## src/rtl/lsu_pkg.sv

```systemverilog
// Shared types and constants for the load/store unit.
// Size codes, FSM states and the default bus timeout.
package lsu_pkg;

  localparam int LSU_TIMEOUT = 255;

  typedef enum logic [1:0] {
    SZ_B = 2'b00,
    SZ_H = 2'b01,
    SZ_W = 2'b10,
    SZ_X = 2'b11
  } size_e;

  typedef enum logic [1:0] {
    IDLE = 2'b00,
    REQ  = 2'b01,
    DONE = 2'b10
  } state_e;

  function automatic logic is_aligned(
    input logic [1:0] size,
    input logic [1:0] off
  );
    logic ok;
    ok = 1'b0;
    unique case (1'b1)
      size == SZ_B: ok = 1'b1;
      size == SZ_H: ok = ~off[0];
      size == SZ_W: ok = (off == 2'b00);
      default:      ok = 1'b0;
    endcase
    return ok;
  endfunction

endpackage

```

## src/rtl/lsu_fmt.sv

```systemverilog
// Lane formatting: store byte enables and replication,
// load lane select with sign or zero extension.
module lsu_fmt
  import lsu_pkg::*;
#(
  parameter int DW = 32
) (
  input  logic [1:0]    st_size,
  input  logic [1:0]    st_off,
  input  logic [DW-1:0] st_wdata,
  output logic [3:0]    st_be,
  output logic [DW-1:0] st_data,
  input  logic [1:0]    ld_size,
  input  logic [1:0]    ld_off,
  input  logic          ld_uns,
  input  logic [DW-1:0] ld_rdata,
  output logic [DW-1:0] ld_data
);

  logic [DW-1:0] b_lane;
  logic [DW-1:0] h_lane;
  logic [7:0]    b;
  logic [15:0]   h;

  // Store side: enables from size/offset, data copied to every lane.
  always_comb begin
    st_be   = 4'b1111;
    st_data = st_wdata;
    unique case (1'b1)
      st_size == SZ_B: begin
        st_be   = 4'b0001 << st_off;
        st_data = {(DW/8){st_wdata[7:0]}};
      end
      st_size == SZ_H: begin
        st_be   = st_off[1] ? 4'b1100 : 4'b0011;
        st_data = {(DW/16){st_wdata[15:0]}};
      end
      default: begin
        st_be   = 4'b1111;
        st_data = st_wdata;
      end
    endcase
  end

  // Load side: shift the addressed lane down, then extend.
  always_comb begin
    b_lane  = ld_rdata >> {ld_off, 3'b000};
    h_lane  = ld_rdata >> {ld_off[1], 4'b0000};
    b       = b_lane[7:0];
    h       = h_lane[15:0];
    ld_data = ld_rdata;
    unique case (1'b1)
      ld_size == SZ_B:
        ld_data = {{(DW-8){b[7] & ~ld_uns}}, b};
      ld_size == SZ_H:
        ld_data = {{(DW-16){h[15] & ~ld_uns}}, h};
      default:
        ld_data = ld_rdata;
    endcase
  end

endmodule

```

## src/rtl/mem_lsu.sv

```systemverilog
// Load/store unit: one outstanding bus access per request,
// with alignment checks, lane formatting and bus timeout.
module mem_lsu
  import lsu_pkg::*;
#(
  parameter int DATA_WITDH = 32,
  parameter int ADDR_WITDH = 32,
  parameter int TIMEOUT    = LSU_TIMEOUT
) (
  input  logic                  clk,
  input  logic                  rst,
  input  logic                  req_valid,
  input  logic                  req_we,
  input  logic [1:0]            req_size,
  input  logic                  req_unsigned,
  input  logic [ADDR_WITDH-1:0] req_addr,
  input  logic [DATA_WITDH-1:0] req_wdata,
  output logic                  stall,
  output logic                  done,
  output logic [DATA_WITDH-1:0] data_out,
  output logic                  misalign,
  output logic                  bus_err,
  output logic                  bus_req,
  output logic                  bus_we,
  output logic [ADDR_WITDH-1:0] bus_addr,
  output logic [DATA_WITDH-1:0] bus_wdata,
  output logic [3:0]            bus_be,
  input  logic                  bus_ack,
  input  logic [DATA_WITDH-1:0] bus_rdata
);

  localparam int CW = $clog2(TIMEOUT + 1);

  state_e                state, state_n;
  logic [CW-1:0]         cnt;
  logic                  r_we;
  logic                  r_uns;
  logic [1:0]            r_size;
  logic [1:0]            r_off;
  logic [ADDR_WITDH-1:0] r_addr;
  logic [DATA_WITDH-1:0] r_wdata;
  logic [3:0]            r_be;

  logic                  in_req, ok, acc, bad, tmo;
  logic [3:0]            st_be;
  logic [DATA_WITDH-1:0] st_data;
  logic [DATA_WITDH-1:0] ld_data;

  assign in_req = (state == REQ);
  assign ok     = is_aligned(req_size, req_addr[1:0]);
  assign acc    = !in_req && req_valid && ok;
  assign bad    = !in_req && req_valid && !ok;
  assign tmo    = in_req && !bus_ack &&
                  (cnt == CW'(TIMEOUT - 1));

  lsu_fmt #(.DW(DATA_WITDH)) u_fmt (
    .st_size  (req_size),
    .st_off   (req_addr[1:0]),
    .st_wdata (req_wdata),
    .st_be    (st_be),
    .st_data  (st_data),
    .ld_size  (r_size),
    .ld_off   (r_off),
    .ld_uns   (r_uns),
    .ld_rdata (bus_rdata),
    .ld_data  (ld_data)
  );

  assign stall     = rst & (in_req | acc);
  assign done      = (state == DONE);
  assign bus_req   = in_req;
  assign bus_we    = in_req & r_we;
  assign bus_addr  = in_req ? r_addr  : '0;
  assign bus_wdata = in_req ? r_wdata : '0;
  assign bus_be    = in_req ? r_be    : '0;

  // State register.
  always_ff @(posedge clk or negedge rst) begin
    if (!rst) state <= IDLE;
    else      state <= state_n;
  end

  // Next state: ack beats timeout in the same cycle.
  always_comb begin
    state_n = state;
    unique case (state)
      IDLE, DONE: state_n = acc ? REQ : IDLE;
      REQ: begin
        if (bus_ack)  state_n = DONE;
        else if (tmo) state_n = IDLE;
      end
      default: state_n = IDLE;
    endcase
  end

  // Request capture, wait counter, result and pulse flags.
  always_ff @(posedge clk or negedge rst) begin
    if (!rst) begin
      cnt      <= '0;
      r_we     <= 1'b0;
      r_uns    <= 1'b0;
      r_size   <= 2'b00;
      r_off    <= 2'b00;
      r_addr   <= '0;
      r_wdata  <= '0;
      r_be     <= '0;
      data_out <= '0;
      misalign <= 1'b0;
      bus_err  <= 1'b0;
    end else begin
      misalign <= bad;
      bus_err  <= tmo;
      if (acc) begin
        cnt     <= '0;
        r_we    <= req_we;
        r_uns   <= req_unsigned;
        r_size  <= req_size;
        r_off   <= req_addr[1:0];
        r_addr  <= {req_addr[ADDR_WITDH-1:2], 2'b00};
        r_wdata <= st_data;
        r_be    <= st_be;
      end else if (in_req && !bus_ack) begin
        cnt <= tmo ? '0 : cnt + CW'(1);
      end
      if (in_req && bus_ack && !r_we) data_out <= ld_data;
    end
  end

endmodule

```

## config.mk

```make
export PLATFORM = asap7
export DESIGN_NAME = mem_lsu
export DESIGN_NICKNAME = d
export VERILOG_FILES = /design/src/rtl/lsu_pkg.sv /design/src/rtl/lsu_fmt.sv /design/src/rtl/mem_lsu.sv
export SDC_FILE = /design/constraint.sdc
export NUM_CORES = 1
export LEC_CHECK = 0
export BUFFER_PORTS_ARGS = -buffer_cell BUFx2_ASAP7_75t_R
export CAP_MARGIN = 15
export CORE_MARGIN = 1
export CORE_UTILIZATION = 39
export CORNER = BC
export CTS_CLUSTER_DIAMETER = 30
export DETAILED_ROUTE_END_ITERATION = 10
export PLACE_DENSITY = 0.71
export SLEW_MARGIN = 5
export SYNTH_ARGS = -nofsm -noshare
export SYNTH_HDL_FRONTEND = slang
export SYNTH_HIERARCHICAL = 1
export SYNTH_MINIMUM_KEEP_SIZE = 0
export SYNTH_SLANG_ARGS = --single-unit
```

## constraint.sdc

```tcl
# times in ps, capacitances in fF
create_clock -name clk -period 310 [get_ports clk]
set_clock_uncertainty 10 [all_clocks]
set_input_delay 15.5 -clock clk [delete_from_list [all_inputs] [get_ports clk]]
set_output_delay 15.5 -clock clk [all_outputs]
set_load 1 [all_outputs]
```

-- Word level (Yosys, flattened, before mapping)
Cells that the tools add are included.
- register bits: 116
- input port bits: 104
- output and inout port bits: 106
- word-level logic and storage cells: 62
- $add $sub $neg: 1
- eq/ne operators: 7
- shift-type cells: 3
- muxes and demuxes: 15
- bitwise gates (word level): 7
- reductions and logical operators: 17
- operators by type and width (cell ; number):
    $pmux W32 S2 ; 2
    $mux W32 ; 2
    $shr A32 B5 Y16 ; 1
    $shr A32 B5 Y8 ; 1
    $mux W8 ; 3
    $add A8 B1 Y8 const B ; 1
    $eq A8 B8 Y1 const B ; 1
    $logic_not A2 Y1 ; 4
    $mux W4 ; 2
    $pmux W4 S2 ; 1
    $logic_and A1 B1 Y1 ; 7
    $eq A2 B1 Y1 const B ; 3
    $and A1 B1 Y1 ; 4
    $eq A2 B2 Y1 const B ; 2
    $logic_not A1 Y1 ; 4
    $mux W2 ; 2
    $pmux W2 S2 ; 1
    $shl A1 B2 Y4 const A ; 1
    $ne A3 B2 Y1 const B ; 1
    $pmux W1 S3 ; 1
    $not A1 Y1 ; 2
    $reduce_bool A2 Y1 ; 1
    $reduce_or A2 Y1 ; 1
    $mux W1 ; 1
    $or A1 B1 Y1 ; 1

-- Depth between registers and ports, before layout
Gate-level depths: netlist of the first run.
- depth in word-level cells: 6
- gate-level depth with buffers: 10
- mapped depth without buffers: 8

-- Modules after synthesis
The synthesis of the first run kept the hierarchy.
- modules (own cells, without submodules) (module ; times used ; cells an instance ; area each (sq um) ; seq. area each (sq um)):
    mem_lsu ; 1 ; 522 ; 78.003 ; 43.973
    lsu_fmt ; 1 ; 204 ; 18.867 ; 0.000

-- Least setup slack after synthesis of the first run
No wires, ideal clock.
- path kind: reg2reg
- from: reg r_size[1]
- to: reg data_out[27]
- library setup time: 14.7 ps
- data arrival time: 193.7 ps
- data required time: 285.3 ps
- setup slack: 91.7 ps
- cell stages (with the launch flop): 11
- buffers on the path: 2
- clock period less this slack: 218.3 ps
- path through: DFFASRHQNx1 INVx1 BUFx2 OR3x1 INVx1 AO22x2 BUFx2 OA21x2 INVx1 NAND2x1 OA21x2
- cells in the longest elaborated chain, start to end: 2
- elaborated cells on any way between the ends: 3
- those cells by class: 1 x eq/ne; 1 x mux; 1 x reduce/logical
- ends and longest elaborated chain (item ; line ; text):
    from (decl) ; mem_lsu.sv:38 ; logic [1:0] r_size;
    from (signal assigned) ; mem_lsu.sv:117 ; r_size <= req_size;
    $eq A2 B1 Y1 / $logic_not A2 Y1 (equally long branches) ; lsu_fmt.sv:55, lsu_fmt.sv:53 ;
    $pmux W32 S2 * ; lsu_fmt.sv:52 ; unique case (1'b1)
    net ld_data[27] ; mem_lsu.sv:47 ; logic [DATA_WITDH-1:0] ld_data;
    to (signal assigned) ; mem_lsu.sv:125 ; if (in_req && bus_ack && !r_we) data_out <= ld_data;
    to (decl) ; mem_lsu.sv:20 ; output logic [DATA_WITDH-1:0] data_out,
The timed path passes the listed nets; every way through them passes the cells marked *.
A chain may end at the register's enable or synchronous reset.

-- Worst setup path in the final report of the first run
- from: reg state[0]
- to: out bus_wdata[19]
- cells in the longest elaborated chain, start to end: 2
- ends and longest elaborated chain (item ; line ; text):
    from (decl) ; mem_lsu.sv:34 ; state_e state, state_n;
    from (signal assigned) ; mem_lsu.sv:80 ; else state <= state_n;
    $eq A2 B1 Y1 ; mem_lsu.sv:49 ; assign in_req = (state == REQ);
    $mux W32 ; mem_lsu.sv:74 ; assign bus_wdata = in_req ? r_wdata : '0;
    to (decl) ; mem_lsu.sv:26 ; output logic [DATA_WITDH-1:0] bus_wdata,
Every way passes these cells.

==> results of run 1 <==
critical path, delay by kind of cell, from the launching register on:
kind                   cells  cell delay (ps)
buffers and inverters      3               72
and+or+nand+nor            2               58
DFF                        1               57
registers in the layout (all words and copies together) (netlist names):
register / count
r_off: 2
r_be: 4
r_addr: 30
r_size: 2
misalign: 1
cnt: 8
state: 2
r_wdata: 32
r_we: 1
bus_err: 1
data_out: 32
r_uns: 1
cell type report:
| class | instances | area [sq um] | area share, % |
|---|---|---|---|
| clock inverter | 4 | 0.3353 | 0.2277 |
| multi-input combinational | 484 | 45.15 | 30.67 |
| timing repair buffer | 554 | 40.90 | 27.78 |
| clock buffer | 28 | 5.380 | 3.654 |
| inverter | 67 | 2.960 | 2.010 |
| tap | 116 | 3.383 | 2.297 |
| sequential | 116 | 43.97 | 29.86 |
| tie | 118 | 5.161 | 3.505 |
how the worst min path moves through the flow:
stage / endpoint / cells after the start
floorplan: bus_err / 0
global placement: r_wdata[22] / 1
detailed placement: r_wdata[22] / 1
CTS: data_out[13] / 3
global route: r_addr[18] / 6
finish: r_addr[6] / 5
Yosys cell counts (all sizes together):
cell,instances
OR4,2
OR3,7
AND2,38
AO32,5
BUF,57
DFFASRHQN,116
NOR2,168
AO221,3
NAND2,17
AND4,5
XOR2,2
AND3,10
AO22,7
TIEHI,1
AO222,9
OA21,31
AOI22,5
INV,67
OR2,2
OR5,5
OAI21,2
TIELO,1
AOI221,1
AO21,165
cell families after synthesis:
| logic type | share of synthesized area, % |
|---|---|
| buf+inv | 7.977 |
| flops | 45.39 |
| simple gates | 23.19 |
| xor+xnor | 0.3311 |
| other cells | 0.09031 |
| compound gates | 23.01 |
metal layers:
metal / global-route usage, % / share of wire (%) / vias to the layer above
M7: 0 / 0 / -
M6: 0 / 0 / 0
M5: 2.802 / 3.4 / 0
M4: 4.280 / 12 / 128
M3: 19.34 / 51 / 701
M2: 21.56 / 34 / 4933
M1: - / - / 3540
where the power goes:
group | leakage, nW | internal (mW) | total (mW) | switching, mW
logic | 54.2 | 0.625 | 1.12 | 0.495
clock network | 5.29 | 0.485 | 0.734 | 0.249
registers | 13.1 | 0.741 | 0.898 | 0.157
total | 72.6 | 1.85 | 2.75 | 0.901
what timing repair did:
| action | in CTS | in global routing |
|---|---|---|
| gates resized for setup | 0 | 0 |
| hold buffers | 233 | 99 |
| hold endpoints to repair | 147 | 70 |
==> key figures, run 1 <==
Drt
  – Wl on M2: approximately 950 um
  – M4 WL: between 300 and 400 um
  – M3 Wirelength: 1427 um
  – Total number of vias: slightly above 9,000
  – DR iter-0 viols: ~300
  – Antenna Nets Post-Route: 0
  – Post-route DRC: 0
  – Vias per cell: 6.256
  – DR pass1 iterations: 4
  – Drt wl/cell: approximately 1.9 um
  – Routed wire length: between 2000 and 3000 um

Clock network
  – CTS root buf: BUFx4
  – CTS Buf Count: 17
  – H-tree depth: 4
  – CTS tree: done
  – CTS Sinks: 116
  – CTS max path bufs: 2
  – Worst skew pair latency: around 61 ps
  – Clock transition at the registers of the reported paths: 12 ps
  – Post-CTS setup buffer count: 0

Timing
  – Crit path setup slack, layout: approximately 24 ps
  – Hold Slack: around 1.8 ps
  – Worst slew margin: between 40% and 50%
  – Final setup viols: 0
  – Final Max Slew Viols: 0
  – Hold Vio Cnt, Final: 0
  – Setup_tns: 0 ps
  – RSZ-0062 raised after global routing: no
  – Achievable frequency: around 3500 MHz
  – Worst-Margin Slew: roughly 170 ps
  – Period minus WS final: between 200 and 300 ps
  – Final period utilization: 92.17%

Global routing
  – First-pass GRT wire length: around 4000 um
  – GRT Util Overall: under 10%
  – Vias in the first global route: a little over 8,000
  – Largest net degree at the start of global routing: 61
  – Remaining Overflow, GRT: 0

Yosys
  – Post-synthesis cell type with the largest combined area: DFFASRHQNx1
  – Mapped cell area: a little under 100 sq um
  – Top cells by area, synth: DFFASRHQNx1 (45%), NOR2x1 (15%), AO21x1 (15%)
  – Syn Area/Cell: roughly 0.13 sq um
  – Synth top area share: between 40% and 50%
  – Distinct cells, synth: 28
  – Synth warn: 33
  – Post-synthesis sequential area ratio: a little under half
  – #FFs+latches synth: about 120
  – Post-Synthesis Cells: a little over 700

Final layout
  – # fillers: ~1,200
  – Antenna cell count: 0
  – Fin nets: 1,462
  – Non-Filler Instances: ~1,500
  – Layout Area Growth over Synthesis: 52.00%
  – Share of cells above drive strength 1: roughly 49%
  – Most frequent cells in the layout: BUFx2 (541), NOR2x1 (168), AO21x1 (165)
  – Final Instance Area: 147.2 sq um
  – Core Util, Final: 59.84%
  – Commonest non-fill, non-tap cell in the layout: BUFx2

Die
  – I/O pin count: 210
  – Die height: about 18 um
  – Die X-Extent: 17.76 um
  – Initial Utilization: roughly two fifths
  – Die area: 315.4 sq um
  – Core area: 246.1 sq um
  – FP Rows: 58

Critical path
  – Crit path kind: flip-flop to primary output
  – Critical Path Source: state[0]
  – R2R Path End: data_out[12]
  – Critical path destination: bus_wdata[19]
  – Crit-path max FO: 30
  – Reg2reg path depth: 7
  – Highest-delay cell along the critical path: DFFASRHQNx1
  – R2R Path Start: r_off[1]
  – Worst Setup End Kind: primary output
  – Max stage delay on crit path: between 50 and 60 ps
  – CP arrival: about 260 ps
  – Startpoint Class: flip-flop
  – Critical Path RT: around 280 ps
  – FF-to-FF setup slack: around 56 ps
  – Crit-path cells: INVx2, NAND2x2, BUFx6f, NOR2x1, BUFx2

Worst hold path
  – Hold crit path type: input pin to async pin

Status
  – Run status: finished, final reports clean

Placed design
  – Placed cell count: roughly 1,100
  – Pre-CTS setup slack: 65.23 ps
  – PortBufs: 207
  – DPL Wire Length: approximately 1700 um
  – Dpl cell area: 117.3 sq um
  – GPL Wtd Cong: 0.5956

Power
  – Max VDD drop: 6.444 mV
  – Leakage: between 70 and 80 nW
  – Tot Pwr: around 2.8 mW
  – Pwr per Cell Area: 18,690 nW/um^2

Job
  – Max cap viols: 0
No activity file was read; power rests on OpenSTA's default activity.
==> inputs of run 2 (changes only) <==
--- a/config.mk
+++ b/config.mk
@@ -8,11 +8,12 @@
 export BUFFER_PORTS_ARGS = -buffer_cell BUFx2_ASAP7_75t_R
 export CAP_MARGIN = 15
 export CORE_MARGIN = 1
-export CORE_UTILIZATION = 39
+export CORE_UTILIZATION = 44
 export CORNER = BC
 export CTS_CLUSTER_DIAMETER = 30
 export DETAILED_ROUTE_END_ITERATION = 10
-export PLACE_DENSITY = 0.71
+export HOLD_SLACK_MARGIN = 10.0
+export PLACE_DENSITY = 0.78
 export SLEW_MARGIN = 5
 export SYNTH_ARGS = -nofsm -noshare
 export SYNTH_HDL_FRONTEND = slang
==> constraint.sdc (replaced) <==
# times in ps, capacitances in fF
create_clock -name clk -period 350 [get_ports clk]
set_clock_uncertainty 10 [all_clocks]
set_input_delay 17.5 -clock clk [delete_from_list [all_inputs] [get_ports clk]]
set_output_delay 17.5 -clock clk [all_outputs]
set_load 1 [all_outputs]
==> run 2 against run 1 <==
Net effect:
- setup slack got worse by 7.5 ps
- total power down 10%
- sequential share of layout area decreased by 1.1 points
- routed wire length up 10%
- combinational power shrank 4%
- core utilization grew 11 points
- global-route usage is 1.2 points higher
- clock power fell by 19%
==> key figures, run 2 (same netlist as run 1, synthesis figures left out) <==
Placed design
  – Placed cell count: ~1,100
  – Pre-CTS setup slack: approximately 84 ps
  – DPL Wire Length: ~1700 um
  – GPL Wtd Cong: roughly 0.60
  – PortBufs: about 210

Die
  – Core area: between 200 and 250 sq um
  – I/O pin count: 210
  – Initial Utilization: about 45%
  – Die X-Extent: approximately 17 um
  – Die height: between 15 and 20 um
  – FP Rows: between 50 and 60
  – Die area: between 200 and 300 sq um

Critical path
  – Highest-delay cell along the critical path: DFFASRHQNx1
  – Top cell family by delay on the critical path: compound AO/OA/AOI/OAI gates
  – Reg2reg path depth: 6
  – Crit-path max FO: around 130
  – Worst Setup End Kind: primary output
  – Startpoint Class: flip-flop
  – Crit path kind: flip-flop to primary output
  – Max stage delay on crit path: 48 ps
  – WP buf/inv: 3
  – Critical Path RT: about 320 ps
  – Levels on crit path: 5
  – CP arrival: about 310 ps
  – Crit-path cells: INVx2, AOI221x1, BUFx24, OA21x2, BUFx2

Power
  – Pwr per Cell Area: roughly 16,000 nW/um^2
  – Leakage: roughly 76 nW
  – Tot Pwr: between 2 and 2.5 mW
  – Max VDD drop: 5.674 mV

Clock network
  – CTS root buf: BUFx4
  – CTS Sinks: around 120
  – Clock transition at the registers of the reported paths: 13 ps
  – PostCTS Resize Cnt: 0
  – Worst skew pair latency: roughly 60 ps
  – H-tree depth: 4
  – CTS max path bufs: 2
  – CTS tree: done
  – CTS Buf Count: 17

Final layout
  – Share of cells above drive strength 1: 52.13%
  – Area of the multi-input gates: 45.15 sq um
  – Top Registers: data_out x32, r_wdata x32, r_addr x30
  – FF/Latch Area: 43.97 sq um
  – Antenna cell count: 0
  – Core Util, Final: 70.86%
  – # fillers: around 930
  – Commonest non-fill, non-tap cell in the layout: BUFx2
  – Non-Filler Instances: between 1,500 and 2,000
  – Fin nets: roughly 1,500
  – Layout Area Growth over Synthesis: 57.80%
  – Most frequent cells in the layout: BUFx2 (628), NOR2x1 (168), AO21x1 (165)

Drt
  – Routed wire length: 3086 um
  – Drt wl/cell: just under 2 um
  – DR pass1 iterations: 4
  – Total number of vias: 9,874
  – Post-route DRC: 0
  – Vias per cell: 6.305
  – Wl on M2: about 930 um
  – M3 Wirelength: around 1600 um
  – Max layer used: M5
  – M4 WL: roughly 380 um
  – Antenna Nets Post-Route: 0
  – DR iter-0 viols: 309

Timing
  – Crit path setup slack, layout: around 17 ps
  – Achievable frequency: approximately 3000 MHz
  – Worst slew margin: around an eighth
  – Final period utilization: 95.20%
  – Final setup viols: 0
  – RSZ-0062 raised after global routing: no
  – Period minus WS final: 333.2 ps
  – Final Max Slew Viols: 0
  – Hold Vio Cnt, Final: 0
  – Setup_tns: 0 ps
  – Worst-Margin Slew: about 280 ps

Global routing
  – Vias in the first global route: a little over 8,000
  – Largest net degree at the start of global routing: 126
  – Remaining Overflow, GRT: 0
  – First-pass GRT wire length: approximately 4000 um
  – GRT Util Overall: between 10% and 20%

Job
  – Max cap viols: 0

Worst hold path
  – Hold crit path type: input pin to async pin

Status
  – Run status: finished, final reports clean
[run 2: timing repair]
action / in CTS / in global routing
hold endpoints to repair: 138 / 82
setup endpoints to repair: 0 / 1
hold buffers: 230 / 191
setup buffers: 0 / 1
[run 2: layout make-up]
cell class                      instances  area share [%]
Clock buffer                           20           2.623
Clock inverter                         12          0.7345
Inverter                               67           1.936
Multi-Input combinational cell        484           29.54
Sequential cell                       116           28.77
Tap cell                              108           2.060
Tie cell                              118           3.377
Timing Repair Buffer                  641           30.96
[run 2: report_power, final]
group / switching (mW) / leakage [nW] / internal (mW)
clock network: 0.248 / 4.68 / 0.343
registers: 0.142 / 13.1 / 0.656
logic: 0.468 / 58.1 / 0.608
total: 0.857 / 75.9 / 1.61
[run 2: layer usage]
layer	track usage [%]	up-vias
M6	0	0
M2	22.48	5129
M1	-	3714
M4	4.945	153
M7	0	-
M3	22.87	878
M5	3.429	0
[run 2: stage by stage]
stage,hold WS (ps),cell area (sq um)
after floorplan,-9.404,101.9
after global placement,22.33,116.9
after detailed placement,22.50,116.9
after CTS,-21.21,138.8
after global routing,10.03,152.9
final,9.276,152.9
[run 2: path summary, 6_finish.rpt]
kind | from | end | slack (ps)
hold / removal | rst | r_addr[2] | 9
setup reg to reg | state[0] | r_addr[2] | 50
setup / recovery | state[0] | stall | 17
max in group asynchronous | rst | data_out[13] | 272
hold reg to reg | data_out[27] | data_out[27] | 40
min in group clk | bus_rdata[21] | data_out[21] | 12
[run 2: worst reg2reg max path, stage by stage, from the launching register on]
cell,delay (ps)
DFFASRHQNx1,48
INVx2,18
AOI221x1,30
BUFx24,32
NOR2x1,113
AO21x1,18
BUFx2,16
